## config.mk

```make
export PLATFORM = ihp-sg13g2
export DESIGN_NAME = prefetch_fill_buffer
export DESIGN_NICKNAME = d
export VERILOG_FILES = /design/src/rtl/prefetch_fill_buffer.sv
export SDC_FILE = /design/constraint.sdc
export NUM_CORES = 1
export LEC_CHECK = 0
export BUFFER_PORTS_ARGS = -buffer_cell sg13g2_buf_2
export CORE_MARGIN = 24
export CORE_UTILIZATION = 55
export DETAILED_ROUTE_END_ITERATION = 12
export GPL_TIMING_DRIVEN = 0
export PLACE_DENSITY = 0.95
export SYNTH_ARGS = -nofsm -noshare
export SYNTH_HDL_FRONTEND = slang
export SYNTH_SLANG_ARGS = --single-unit
export TNS_END_PERCENT = 10
```

## constraint.sdc

```tcl
create_clock -name clk -period 3.1 [get_ports clk]
set_input_delay 0.62 -clock clk [delete_from_list [all_inputs] [get_ports clk]]
set_output_delay 0.62 -clock clk [all_outputs]
set_load 0.1 [all_outputs]
```

## src/rtl/prefetch_fill_buffer.sv

```systemverilog
// rtl/prefetch_fill_buffer.sv - line-read path with one-entry next-line prefetch buffer
//
// Sits between the last-level cache miss port and physical memory. Line
// writes pass straight through; line reads are fetched from memory, and after
// every read the next sequential line is prefetched into a one-entry buffer so
// a streaming miss completes in one cycle.
//
// Ports:
//   clk, rst                      clock, asynchronous active-low reset
//   mem_address/mem_read/mem_write/mem_wdata   cache-side request
//   mem_rdata/mem_resp            cache-side response (one-cycle pulse)
//   pmem_address/pmem_read/pmem_write/pmem_wdata  memory-side request
//   pmem_rdata/pmem_resp          memory-side response
module prefetch_fill_buffer #(
    parameter int s_offset    = 5,
    parameter int s_line      = 256,
    parameter bit prefetch_en = 1'b1
) (
    input  logic              clk,
    input  logic              rst,
    input  logic [31:0]       mem_address,
    output logic [s_line-1:0] mem_rdata,
    input  logic [s_line-1:0] mem_wdata,
    input  logic              mem_read,
    input  logic              mem_write,
    output logic              mem_resp,
    output logic [31:0]       pmem_address,
    input  logic [s_line-1:0] pmem_rdata,
    output logic [s_line-1:0] pmem_wdata,
    output logic              pmem_read,
    output logic              pmem_write,
    input  logic              pmem_resp
);

    typedef enum logic [2:0] {
        IDLE,
        HIT,
        FETCH,
        WRITE,
        RESP,
        PREFETCH
    } state_t;

    localparam logic [31:0] line_bytes = 32'(2 ** s_offset);

    state_t            state;
    logic              buf_valid;
    logic [31:0]       buf_tag;
    logic [s_line-1:0] buf_data;
    logic [s_line-1:0] rdata_reg;
    logic [31:0]       line_reg;   // line of the request being serviced
    logic              was_read;   // RESP follows a read (prefetch) or a write (idle)

    logic [31:0] req_line;
    logic [31:0] next_line;
    logic        buf_hit;
    logic        unused_low_bits;

    assign req_line        = {mem_address[31:s_offset], {s_offset{1'b0}}};
    assign next_line       = line_reg + line_bytes;   // wraps modulo 2^32
    assign buf_hit         = buf_valid && (buf_tag == req_line);
    assign unused_low_bits = ^mem_address[s_offset-1:0];
    assign mem_rdata       = rdata_reg;

    always_ff @(posedge clk or negedge rst) begin
        if (!rst) begin
            state        <= IDLE;
            buf_valid    <= 1'b0;
            buf_tag      <= '0;
            buf_data     <= '0;
            rdata_reg    <= '0;
            line_reg     <= '0;
            was_read     <= 1'b0;
            mem_resp     <= 1'b0;
            pmem_read    <= 1'b0;
            pmem_write   <= 1'b0;
            pmem_address <= '0;
            pmem_wdata   <= '0;
        end else begin
            // mem_resp is only ever raised on the edge entering HIT or RESP,
            // so it can never stay high for two cycles.
            mem_resp <= 1'b0;
            case (state)
                IDLE: begin
                    if (mem_write) begin
                        line_reg     <= req_line;
                        pmem_address <= req_line;
                        pmem_wdata   <= mem_wdata;
                        pmem_write   <= 1'b1;
                        was_read     <= 1'b0;
                        // a buffered copy of this line would now be stale
                        if (buf_hit) buf_valid <= 1'b0;
                        state        <= WRITE;
                    end else if (mem_read) begin
                        line_reg <= req_line;
                        was_read <= 1'b1;
                        if (buf_hit) begin
                            rdata_reg <= buf_data;
                            buf_valid <= 1'b0;
                            mem_resp  <= 1'b1;
                            state     <= HIT;
                        end else begin
                            pmem_address <= req_line;
                            pmem_read    <= 1'b1;
                            state        <= FETCH;
                        end
                    end
                end
                HIT: begin
                    if (prefetch_en) begin
                        pmem_address <= next_line;
                        pmem_read    <= 1'b1;
                        state        <= PREFETCH;
                    end else begin
                        state <= IDLE;
                    end
                end
                FETCH: begin
                    if (pmem_resp) begin
                        rdata_reg <= pmem_rdata;
                        pmem_read <= 1'b0;
                        mem_resp  <= 1'b1;
                        state     <= RESP;
                    end
                end
                WRITE: begin
                    if (pmem_resp) begin
                        pmem_write <= 1'b0;
                        mem_resp   <= 1'b1;
                        state      <= RESP;
                    end
                end
                RESP: begin
                    if (was_read && prefetch_en) begin
                        pmem_address <= next_line;
                        pmem_read    <= 1'b1;
                        state        <= PREFETCH;
                    end else begin
                        state <= IDLE;
                    end
                end
                PREFETCH: begin
                    // pmem_address still holds the prefetch line here
                    if (pmem_resp) begin
                        buf_data  <= pmem_rdata;
                        buf_tag   <= pmem_address;
                        buf_valid <= 1'b1;
                        pmem_read <= 1'b0;
                        state     <= IDLE;
                    end
                end
                default: state <= IDLE;
            endcase
        end
    end

endmodule

```

After elaboration in Yosys (flattened, before gate mapping)
Cells that the tools add are included.
{"block": "totals", "reg_bits": 872, "latchBits": 0, "ramBits": 0, "romBits": 0, "input_bits": 549, "out_inout_bits": 547, "mem_count": 0}
{"block": "op_classes", "addsub": 1, "mul": 0, "n_div": 0, "magnitude_cmp": 0, "eq_ne": 19, "shifts": 0, "mux": 39, "bitwise_logic": 0, "n_reduce_logical": 19}
{"op": "256-bit two-way mux", "n": 4}
{"op": "256-bit case mux with 2 select lines", "n": 1}
{"op": "32-bit two-way mux", "n": 6}
{"op": "32-bit case mux with 3 select lines", "n": 1}
{"op": "32-bit by 6-bit adder with 32-bit output, second input constant", "n": 1}
{"op": "32-bit equality test", "n": 1}
{"op": "2-bit != test, second input constant", "n": 9}
{"op": "1-bit two-way mux", "n": 16}
{"op": "3-bit two-way mux", "n": 5}
{"op": "3-bit case mux with 5 select lines", "n": 1}
{"op": "3-bit AND reduction", "n": 3}
{"op": "2-bit nonzero test", "n": 4}
{"op": "3-bit by 2-bit equality test with 1-bit output, second input constant", "n": 2}
{"op": "3-bit equality test, second input constant", "n": 2}
{"op": "3-bit != test, second input constant", "n": 2}
{"op": "1-bit case mux with 2 select lines", "n": 3}
{"op": "2-bit AND reduction", "n": 3}
{"op": "6-bit AND reduction", "n": 1}
{"op": "5-bit AND reduction", "n": 1}
{"op": "2-bit by 1-bit != test with 1-bit output, second input constant", "n": 2}
{"op": "1-bit case mux with 4 select lines", "n": 1}
{"op": "4-bit AND reduction", "n": 1}
{"op": "4-bit nonzero test", "n": 1}
{"op": "2-bit OR reduction", "n": 2}
{"op": "other kinds (5)", "n": 5}

Longest topological paths before layout
Gate-level depths: netlist of run 1.
{"block": "logic_depth", "depth_word": 6, "ltp_mapped": 10, "ltp_nobuf": 6}

Least setup slack after synthesis of run 1
No wires, ideal clock.
{"block": "synth_path", "kind": "input to register", "start": "input mem_address[13]", "end": "register rdata_reg[100] (netlist: mem_rdata[100])", "t_arrival_ns": 1.768, "required_ns": 2.974, "slack_ns": 1.206, "cell_stages": 10, "cell_sequence": "xnor2_1 > nand3_1 > nor4_2 > nand4_1 > buf_4 > o21ai_1 > buf_8 > buf_16 > buf_16 > mux2_1"}
{"block": "synth_between", "elab_chain_cells": 4}
{"element": "start, declared", "line": "21", "rtl": "input logic [31:0] mem_address,"}
{"element": "32-bit equality test", "line": "61", "rtl": "assign buf_hit = buf_valid && (buf_tag == req_line);"}
{"element": "1-bit logical AND", "line": "61"}
{"element": "2-bit != test (no line)"}
{"element": "5-bit AND reduction (no line)"}
{"element": "end signal, assigned", "line": "98", "rtl": "rdata_reg <= buf_data;"}
{"element": "end signal, assigned", "line": "120", "rtl": "rdata_reg <= pmem_rdata;"}
{"element": "end, declared", "line": "50", "rtl": "logic [s_line-1:0] rdata_reg;"}
Every way passes these cells.
A chain may end at the register's enable or synchronous reset.

Final worst setup path of run 1
{"block": "layout_path", "start": "input mem_address[8]", "end": "register rdata_reg[217] (netlist: mem_rdata[217])"}
The elaborated chain is that of the path after synthesis.

==> summary.md, run 1 <==
| Metric | Value |
|---|---|
| Vias in the first global route | `27839` |
| Failing checks | `max-fanout violations` |
| Hold Crit Class | `reg2reg` |
| Top FF cell, synth | `dfrbpq_1` |
| Register area | `about 0.042 mm2` |
| Count leader, synth | `mux2_1` |
| Buffers added on ports | `1083` |
| Netlist cell types | `30` |
| Hold Path Stages | `2` |
| Area leader, netlist | `dfrbpq_1` |
| CTS tree | `done` |
| Crit-path cells | `buf_2 > xnor2_1 > nand4_1 > nor3_2 > nand4_1 > buf_4 > o21ai_1 > buf_8 > buf_16 > buf_1 > buf_16 > buf_1 > mux2_1` |
| Worst EP arrival | `slightly below 3 ns` |
| Status | `complete, but fails checks` |
| Worst ir drop on vdd | `8.86 mV` |
| H-tree depth | `4` |
| Height of the die | `396 um` |
| First DRT Iteration DRCs | `2436` |
| CP delay by family, top | `buffers and inverters` |
| Power per Cell Area | `698 mW/mm2` |
| Post-CTS setup buffers | `0` |
| Static leakage | `about 3100 nW` |
| Levels on crit path | `13` |
| CTS sink count | `about 860` |
| Warnings from Yosys | `1` |
| Crit Path Category | `in2reg` |
| DRT Wirelength | `slightly above 200 mm` |
| Clk slew on worst S/H paths | `around 0.030 ns` |
| Area of the mapped netlist | `0.0667 mm2` |
| Row cnt | `between 90 and 100` |
| Setup tns final | `0 ns` |
| Max cap viols | `0` |
| Total power | `between 50 and 60 mW` |
| Hold_ws | `0.295 ns` |
| Synth top area share | `~63%` |
| First-pass DRT Iterations | `5` |
| Hold endpoint | `was_read` |
| CP max stage delay | `about 0.37 ns` |
| Pin count of the biggest net entering global routing | `17` |
| Worst-Margin Slew | `0.467 ns` |
| Final worst-path cycle share | `87.0%` |
| Fillers | `4250` |
| Share of cells above drive strength 1 | `34.8%` |
| Dpl cell area | `0.0785 mm2` |
| Register bit total from synthesis | `between 800 and 900` |
| Width of the chip | `396 um` |
| Total CTS buffers | `125` |
| Total grt overflow | `0` |
| Crit path buffers/inverters | `7` |
| R2R Path End | `mem_rdata[217]` |
| Initial antenna violation count | `4` |
| CP Data Required Time | `3.32 ns` |
| Post-CTS resize count | `0` |
| Overall routing resource usage | `16.2%` |
| Placed insts | `3711` |
| Setup ws final | `0.404 ns` |
| RSZ-0062 raised after global routing | `false` |
| Max-fanout violation count | `1` |
| Post-route cell area | `~0.084 mm2` |
| Vias | `between 20000 and 30000` |
| Via/cell ratio | `7.13` |
| Initial core utilization | `55.7%` |
| Die ar. | `0.157 mm2` |
| Reg-to-reg startpoint | `buf_tag[9]` |
| Rel. slew slack | `between 80% and 90%` |
| Logic pwr share | `42.2%` |
| Most frequent cells after synthesis | `1099 x mux2_1, 857 x dfrbpq_1, 75 x buf_2` |
| Clock network fraction of design power | `16.0%` |
| Post-place setup slack | `0.0598 ns` |
| Post-Synthesis Cells | `2352` |
| Nets | `between 4000 and 5000` |
| Hold Vio Cnt, Final | `0` |
| CTS root buf | `buf_16` |
| CP Launch Type | `input pin` |
| Worst-Skew Late Latency | `around 0.36 ns` |
| Reg2reg path depth | `12` |
| Critical-path top delay cell | `buf_1` |
| Util after Layout | `between 70 and 80%` |
| Area of the multi-input gates | `0.0222 mm2` |
| Worst-path fanout max | `8` |
| Synthesized area per cell | `28.4 um2` |
| Post-detail-place hpwl | `156 mm` |
| Switching Power | `22.9 mW` |
| Global-route wire length before repair | `roughly 280 mm` |
| Max Clock Freq | `0.371 GHz` |
| Area growth, synth to finish | `26.6%` |
| Final GP Congestion | `0.754` |
| Final setup violating endpoints | `0` |
| Pins Over Slew Limit | `0` |
| Fin crit period | `2.70 ns` |
| Crit. End Element | `register` |
| Number of remaining DRC errors | `0` |
| HP Start | `was_read` |
| Layout Cells excl Fill | `3843` |
| Synth top area cells | `dfrbpq_1 63%, mux2_1 30%, buf_16 1.6%, buf_2 1.0%, xnor2_1 0.89%` |
| Hold buffer count at cts | `0` |
| Clk_skew | `0.0172 ns` |
| Sequential share of the synthesized area | `62.9%` |
| Longest Clk Path Bufs | `3` |
| R2R Setup Slk | `around 0.52 ns` |
| IO Pins | `1096` |
| Tap cells | `0` |
| Routed len/inst | `around 53 um` |
| Core area | `0.120 mm2` |
| Seq pwr share | `41.9%` |
| Internal | `36.1 mW` |
| Sw frac | `between 30% and 40%` |
| Antenna viol nets, final | `0` |
==> power groups by stage <==
stage / Sequential, mW / Clock (mW) / Combinational (mW)
finish: 24.7 / 9.42 / 24.8
global route: 25.0 / 9.75 / 25.5
CTS: 24.6 / 9.36 / 24.7
detailed placement: 24.5 / 0 / 24.3
global placement: 24.9 / 0 / 23.6
floorplan: 35.4 / 0 / 7.06
==> worst reg2reg max path, delay by kind of cell, from the launching register on <==
kind	cells	stage delay, ns
buffers and inverters	6	1.18
multiplexers	1	0.23
XOR/XNOR	1	0.15
AO/OA/AOI/OAI	1	0.13
flip-flops	1	0.22
AND/OR/NAND/NOR	3	0.53
==> cell usage in the layout, fill, tap and decap left out, drive strengths merged <==
master and count:
buf 1652, mux2 1099, dfrbpq 857, xnor2 41, nor2 41, a21oi 33, nand2 17, nand4 16
inv 14, o21ai 14, xor2 12, nand3 9, nor3 7, nand2b 6, nor4 6, a21o 5
tielo 5, and4 2, antennanp 1, or2 1, a221oi 1, or4 1, nor2b 1, and2 1
a22oi 1
==> cells by family (layout without fill, tap and decap cells) <==
group | after synthesis | count (layout) | share of synthesized area (%)
other cells | 1 | 6 | 0.0109
xor+xnor | 53 | 53 | 1.15
compound gates | 54 | 54 | 0.772
flops | 857 | 857 | 62.9
mux | 1099 | 1099 | 29.9
simple gates | 108 | 108 | 1.42
buf+inv | 180 | 1666 | 3.81
==> how the worst max path moves through the flow <==
stage,from,to,slack (ns)
floorplan,mem_address[13],mem_rdata[100],1.21
global placement,rst,mem_rdata[77],-7.89
detailed placement,mem_address[23],mem_rdata[216],0.06
CTS,mem_address[26],mem_rdata[253],0.44
global route,mem_address[23],mem_rdata[217],0.35
finish,mem_address[8],mem_rdata[217],0.40
==> area by class of cell <==
type,count,area share [%]
clock inverters,1,0.00645
inverters,13,0.0838
tie cells,5,0.0430
clock buffers,130,6.98
flip-flops and latches,857,49.7
multi-input cells,1314,26.3
repair buffers,1355,14.0
plain buffers,167,2.93
diodes,1,0.00645
==> metal layers <==
layer,GRT usage [%],wire (um),vias to the layer above
Metal4,2.76,15400,77
Metal1,-,-,12059
Metal3,23.9,84300,1381
Metal2,39.6,103000,13873
Metal5,0.351,1380,-
No activity file was read; power rests on OpenSTA's default activity.
==> run 2, diff against run 1 <==
--- a/config.mk
+++ b/config.mk
@@ -7,10 +7,11 @@
 export LEC_CHECK = 0
 export BUFFER_PORTS_ARGS = -buffer_cell sg13g2_buf_2
 export CORE_MARGIN = 24
-export CORE_UTILIZATION = 55
+export CORE_UTILIZATION = 45
+export CTS_CLUSTER_DIAMETER = 80
 export DETAILED_ROUTE_END_ITERATION = 12
 export GPL_TIMING_DRIVEN = 0
-export PLACE_DENSITY = 0.95
+export PLACE_DENSITY = 0.81
 export SYNTH_ARGS = -nofsm -noshare
 export SYNTH_HDL_FRONTEND = slang
 export SYNTH_SLANG_ARGS = --single-unit
==> run 2 against run 1 <==
- the run still ends with max-fanout violations unresolved
- worst hold slack lost 0.0069 ns
- critical path depth unchanged
- count of clock-buffer cells in the layout is 4 higher
- maximum frequency increased by 0.50%
- sequential cell count did not move
- first-iteration DRC count decreased by 40%
- via count shrank 8.9%
- combinational power is 2% lower
- critical path type unchanged
- largest power group is now registers
- highest routed layer unchanged
==> summary.md, run 2 (synthesis gave the netlist of run 1 again) <==
| Metric | Value |
|---|---|
| Failing checks | `max-fanout violations` |
| First DRT Iteration DRCs | `1461 (-40%)` |
| Setup tns final | `0 ns (unchanged)` |
| Status | `complete, but fails checks` |
| Rel. slew slack | `80.7% (-0.67 points)` |
| Crit. End Element | `register` |
| Worst-Margin Slew | `0.484 ns (+0.0168 ns)` |
| Buffers added on ports | `1083 (unchanged)` |
| DRT Wirelength | `182 mm (-11%)` |
| CTS root buf | `buf_16` |
| Die ar. | `0.188 mm2 (+19%)` |
| Static leakage | `4690 nW (+51%)` |
| Total CTS buffers | `128 (+2.4%)` |
| Core area | `0.147 mm2 (+23%)` |
| Longest Clk Path Bufs | `3 (unchanged)` |
| Post-route cell area | `0.0846 mm2 (+0.20%)` |
| Max-fanout violation count | `1 (unchanged)` |
| Fillers | `6935 (+63%)` |
| Crit-path cells | `buf_2 > xnor2_1 > nand4_1 > nor3_2 > nand4_1 > buf_4 > o21ai_1 > buf_8 > buf_16 > buf_1 > buf_16 > buf_1 > mux2_1` |
| Post-CTS resize count | `0 (unchanged)` |
| Area growth, synth to finish | `26.8%` |
| Tap cells | `0 (unchanged)` |
| Power per Cell Area | `687 mW/mm2 (-1.5%)` |
| Row cnt | `101 (+11%)` |
| Max Clock Freq | `0.373 GHz (+0.50%)` |
| Total grt overflow | `0 (unchanged)` |
| Initial core utilization | `45.4% (-10 points)` |
| Height of the die | `433 um (+9.3%)` |
| Via/cell ratio | `6.49 (-9.0%)` |
| Final setup violating endpoints | `0 (unchanged)` |
| Global-route wire length before repair | `248 mm (-11%)` |
| Worst ir drop on vdd | `9.04 mV (+2.1%)` |
| Share of cells above drive strength 1 | `34.9% (+0.14 points)` |
| Initial antenna violation count | `4 (unchanged)` |
| Area of the multi-input gates | `0.0222 mm2 (unchanged)` |
| Fin crit period | `2.68 ns (-0.0133 ns)` |
| Max cap viols | `0 (unchanged)` |
| Crit path buffers/inverters | `7 (unchanged)` |
| Vias in the first global route | `26460 (-5.0%)` |
| Antenna viol nets, final | `0 (unchanged)` |
| Commonest non-fill, non-tap cell in the layout | `buf_2` |
| Register area | `0.0420 mm2 (unchanged)` |
| Width of the chip | `433 um (+9.3%)` |
| First-pass DRT Iterations | `5 (unchanged)` |
| CTS tree | `done` |
| Overall routing resource usage | `12.0% (-4.2 points)` |
| CP delay by family, top | `buffers and inverters` |
| Hold Crit Class | `reg2reg` |
| Hold buffer count at cts | `0 (unchanged)` |
| CP max stage delay | `0.38 ns (about the same)` |
| Final worst-path cycle share | `86.5% (-0.43 points)` |
| Worst-Skew Late Latency | `0.38 ns (+0.02 ns)` |
| CTS sink count | `857 (unchanged)` |
| H-tree depth | `4 (unchanged)` |
| Post-detail-place hpwl | `149 mm (-4.6%)` |
| Clk slew on worst S/H paths | `0.02 ns (about the same)` |
| Critical-path top delay cell | `buf_1` |
| Crit Path Category | `in2reg` |
| Dpl cell area | `0.0785 mm2 (about the same)` |
| Final GP Congestion | `0.687 (-8.9%)` |
| Pin count of the biggest net entering global routing | `17 (unchanged)` |
| Most frequent cells in the layout | `1158 x buf_2, 1099 x mux2_1, 857 x dfrbpq_1, 316 x buf_1, 156 x buf_16` |
| Clk_skew | `0.0301 ns (+0.0129 ns)` |
| Worst-path fanout max | `8 (unchanged)` |
| Post-CTS setup buffers | `0 (unchanged)` |
| IO Pins | `1096 (unchanged)` |
| Vias | `24960 (-8.9%)` |
| Worst EP arrival | `2.92 ns (about the same)` |
| Number of remaining DRC errors | `0 (unchanged)` |
| Pins Over Slew Limit | `0 (unchanged)` |
| RSZ-0062 raised after global routing | `false` |
| Hold Vio Cnt, Final | `0 (unchanged)` |
| CP Data Required Time | `3.34 ns (+0.02 ns)` |
| CP Launch Type | `input pin` |
| Nets | `4389 (+0.046%)` |
| Routed len/inst | `47.3 um (-11%)` |
[run 2: changes by cell type in the layout (fill, tap and decap cells not counted)]
cell,previous run,this run
buf_16,153,156
buf_1,317,316
inv_2,0,3
inv_1,14,13
buf_8,8,9
[run 2: tightest hold or removal path: stages (launching register included)]
cell and delay, ns:
dfrbpq_1 0.18, inv_1 0.03, a22oi_1 0.04
[run 2: report_power, final]
| part | switching, mW | internal (mW) |
|---|---|---|
| clock | 3.25 | 6.25 |
| combinational | 16.8 | 7.52 |
| sequential | 1.91 | 22.4 |
[run 2: per-stage QoR]
stage               total power, mW  util (%)  worst slack (ns)  instances  hold WS, ns
floorplan                      42.4         -              1.21       2356        0.263
global placement               48.5      52.1             -8.36       3439        0.273
detailed placement             48.6      53.4            0.0105       3710        0.280
CTS                            58.1      57.6             0.473       3847        0.278
global route                   59.7      57.6             0.391       3847        0.233
finish                         58.2      57.6             0.417       3848        0.288
[run 2: path summary, 6_finish.rpt]
path	endpoint	start	depth (start not counted)	slack (ns)
setup / recovery	mem_rdata[237]	mem_address[10]	13	0.42
hold / removal	was_read	was_read	2	0.29
setup reg to reg	mem_rdata[237]	buf_tag[30]	12	0.59
hold reg to reg	was_read	was_read	2	0.29
max in group asynchronous	mem_rdata[103]	rst	8	0.89
min in group asynchronous	mem_rdata[9]	rst	3	0.98
[run 2: cell type report]
cell class / count / share of cell area, %
diodes: 1 / 0.00643
multi-input cells: 1314 / 26.2
flip-flops and latches: 857 / 49.6
repair buffers: 1354 / 13.9
inverters: 13 / 0.0836
tie cells: 5 / 0.0429
plain buffers: 167 / 2.92
clock inverters: 3 / 0.0257
clock buffers: 134 / 7.16
[run 2: metal layers]
metal	vias up	track usage, %	wire (um)
Metal1	12067	-	-
Metal3	501	19.5	81800
Metal5	-	0	114
Metal4	16	0.280	4250
Metal2	12376	29.3	96000
==> run 3, diff against run 2 <==
--- a/config.mk
+++ b/config.mk
@@ -10,7 +10,6 @@
 export CORE_UTILIZATION = 45
 export CTS_CLUSTER_DIAMETER = 80
 export DETAILED_ROUTE_END_ITERATION = 12
-export GPL_TIMING_DRIVEN = 0
 export PLACE_DENSITY = 0.81
 export SYNTH_ARGS = -nofsm -noshare
 export SYNTH_HDL_FRONTEND = slang
==> run 3 against run 2 <==
- the flow still finishes with violations (max-fanout violations)
- clock skew down 0.0038 ns
- first-iteration DRC count down 14%
- highest routed layer unchanged
- sequential cell count unchanged
- design area down 2.0%
- critical path type unchanged
- sequential power about the same
==> summary.md, run 3 (synthesis gave the netlist of run 1 again) <==
| Metric | Value |
|---|---|
| Commonest non-fill, non-tap cell in the layout | `buf_2` |
| Post-detail-place hpwl | `140 mm (-5.6%)` |
| Pin count of the biggest net entering global routing | `17 (unchanged)` |
| Final setup violating endpoints | `0 (unchanged)` |
| DRT Wirelength | `170 mm (-6.8%)` |
| Vias | `24060 (-3.6%)` |
| Worst EP arrival | `2.59 ns (-0.33 ns)` |
| Row cnt | `101 (unchanged)` |
| Routed len/inst | `45.0 um (-4.9%)` |
| Clock network fraction of design power | `16.2% (about the same)` |
| Reg-to-reg startpoint | `buf_tag[30]` |
| Final GP Congestion | `0.678 (-1.4%)` |
| Crit Path Category | `in2reg` |
| Post-CTS resize count | `0 (unchanged)` |
| RSZ-0062 raised after global routing | `false` |
| Area growth, synth to finish | `24.3%` |
| Core area | `0.147 mm2 (unchanged)` |
| Max cap viols | `0 (unchanged)` |
| Die ar. | `0.188 mm2 (unchanged)` |
| CTS sink count | `857 (unchanged)` |
| CP Data Required Time | `3.34 ns (about the same)` |
| Area of the multi-input gates | `0.0222 mm2 (unchanged)` |
| First DRT Iteration DRCs | `1261 (-14%)` |
| Post-CTS setup buffers | `0 (unchanged)` |
| Fillers | `7063 (+1.8%)` |
| CP Launch Type | `input pin` |
| Hold Crit Class | `reg2reg` |
| Worst-Margin Slew | `0.813 ns (+0.329 ns)` |
| Worst ir drop on vdd | `12.2 mV (+35%)` |
| Tap cells | `0 (unchanged)` |
| Clk_skew | `0.0264 ns (-0.00375 ns)` |
| Longest Clk Path Bufs | `3 (unchanged)` |
| Share of cells above drive strength 1 | `33.6% (-1.3 points)` |
| Antenna viol nets, final | `0 (unchanged)` |
| Clk slew on worst S/H paths | `0.03 ns (about the same)` |
| Failing checks | `max-fanout violations` |
| Worst-path fanout max | `8 (unchanged)` |
| Overall routing resource usage | `11.2% (-0.80 points)` |
| CP delay by family, top | `buffers and inverters` |
| Hold buffer count at cts | `0 (unchanged)` |
| Most frequent cells in the layout | `1118 x buf_2, 1099 x mux2_1, 857 x dfrbpq_1, 316 x buf_1, 130 x buf_16` |
| CP max stage delay | `0.28 ns (-0.10 ns)` |
| Height of the die | `433 um (unchanged)` |
| Critical-path top delay cell | `nand4_1` |
| Grt Metal3 use | `18.2% (-1.3 points)` |
| Max-fanout violation count | `1 (unchanged)` |
| Via/cell ratio | `6.38 (-1.6%)` |
| Pins Over Slew Limit | `0 (unchanged)` |
| R2R Path End | `mem_rdata[118]` |
| Worst Setup EP | `mem_rdata[118]` |
| Vias in the first global route | `25543 (-3.5%)` |
| Switching Power | `21.5 mW (-2.2%)` |
| Worst-Skew Late Latency | `0.37 ns (about the same)` |
| CTS tree | `done` |
| Seq pwr share | `42.9% (+1.0 points)` |
| Register area | `0.0420 mm2 (unchanged)` |
| Levels on crit path | `10 (-3)` |
| Crit. End Element | `register` |
| Width of the chip | `433 um (unchanged)` |
| Metal2 Use GR | `27.4% (-1.9 points)` |
| CTS root buf | `buf_16` |
| HP Start | `pmem_read` |
| Util after Layout | `56.4% (-1.2 points)` |
| Global-route wire length before repair | `233 mm (-5.9%)` |
| Post-place setup slack | `0.318 ns (+0.308 ns)` |
| Rel. slew slack | `67.6% (-13 points)` |
| Nets | `4314 (-1.7%)` |
| Final worst-path cycle share | `75.9% (-11 points)` |
| Setup ws final | `0.746 ns (+0.329 ns)` |
| Hold Vio Cnt, Final | `0 (unchanged)` |
| Critical Path Source | `mem_address[10]` |
| Hold_ws | `0.285 ns (-0.00335 ns)` |
| Initial core utilization | `45.4% (unchanged)` |
| Total CTS buffers | `126 (-1.6%)` |
| Max Clock Freq | `0.425 GHz (+14%)` |
| IO Pins | `1096 (unchanged)` |
| First-pass DRT Iterations | `5 (unchanged)` |
| Status | `complete, but fails checks` |
| Number of remaining DRC errors | `0 (unchanged)` |
| Power per Cell Area | `689 mW/mm2 (+0.28%)` |
| Static leakage | `4750 nW (+1.2%)` |
| Logic pwr share | `40.8% (-1.0 points)` |
| Crit-path cells | `buf_2 > xnor2_1 > nand4_1 > nor3_2 > nand4_1 > o21ai_1 > buf_4 > buf_1 > buf_1 > mux2_1` |
| Total grt overflow | `0 (unchanged)` |
| GR peak layer | `Metal2` |
| Buffers added on ports | `1085 (+0.18%)` |
| Grt Metal4 use | `0.267% (-0.013 points)` |
| Sw frac | `37.5% (-0.19 points)` |
| Setup tns final | `0 ns (unchanged)` |
| Initial antenna violation count | `3 (-1)` |
| Reg2reg path depth | `9 (-3)` |
| R2R Setup Slk | `0.89 ns (+0.30 ns)` |
| H-tree depth | `4 (unchanged)` |
| Fin crit period | `2.35 ns (-0.329 ns)` |
| Crit path buffers/inverters | `4 (-3)` |
| Internal | `35.7 mW (-1.4%)` |
| Diode count | `0 (-1)` |
## run 3: cell types whose count changed in the layout (fill, tap and decap cells not counted), sizes merged
cell,before,now
antennanp,1,0
buf,1655,1579
inv,16,15
## run 3: final cells by class
cell class	instances	share of cell area [%]
multi-input combinational	1314	26.7
tie	5	0.0438
timing repair buffer	1448	15.3
inverter	13	0.0853
clock buffer	131	7.14
sequential	857	50.6
clock inverter	2	0.0219
## run 3: worst min-delay path by stage
stage,endpoint,cells past startpoint
finish,pmem_read,2
global route,pmem_wdata[189],2
CTS,pmem_read,2
detailed placement,pmem_read,2
global placement,was_read,2
floorplan,was_read,2
## run 3: stage by stage
step                power (mW)  cell area [um2]  cells
global route              58.8            82900   3770
detailed placement        47.8            77000   3637
global placement          47.5            77000   3637
floorplan                 42.4            66700   2356
finish                    57.2            82900   3770
CTS                       57.2            82900   3770
## run 3: power groups by stage
| stage | clock [mW] | combinational (mW) | sequential, mW |
|---|---|---|---|
| CTS | 9.32 | 23.4 | 24.5 |
| floorplan | 0 | 7.06 | 35.4 |
| finish | 9.28 | 23.3 | 24.5 |
| global placement | 0 | 23.1 | 24.4 |
| detailed placement | 0 | 23.3 | 24.6 |
| global route | 9.71 | 24.1 | 24.9 |
## run 3: per-layer routing
metal   part of all wire (%)  routed length (um)
Metal2                    53               90000
Metal3                    44               75500
Metal4                   2.4                4060
Metal5                  0.12                 211
## run 3: worst reg2reg max path: stages (launching register included)
cell and delay (ns):
dfrbpq_1 0.19, xnor2_1 0.10, nand4_1 0.20, nor3_2 0.18
nand4_1 0.28, o21ai_1 0.25, buf_4 0.22, buf_1 0.19
buf_1 0.26, mux2_1 0.22
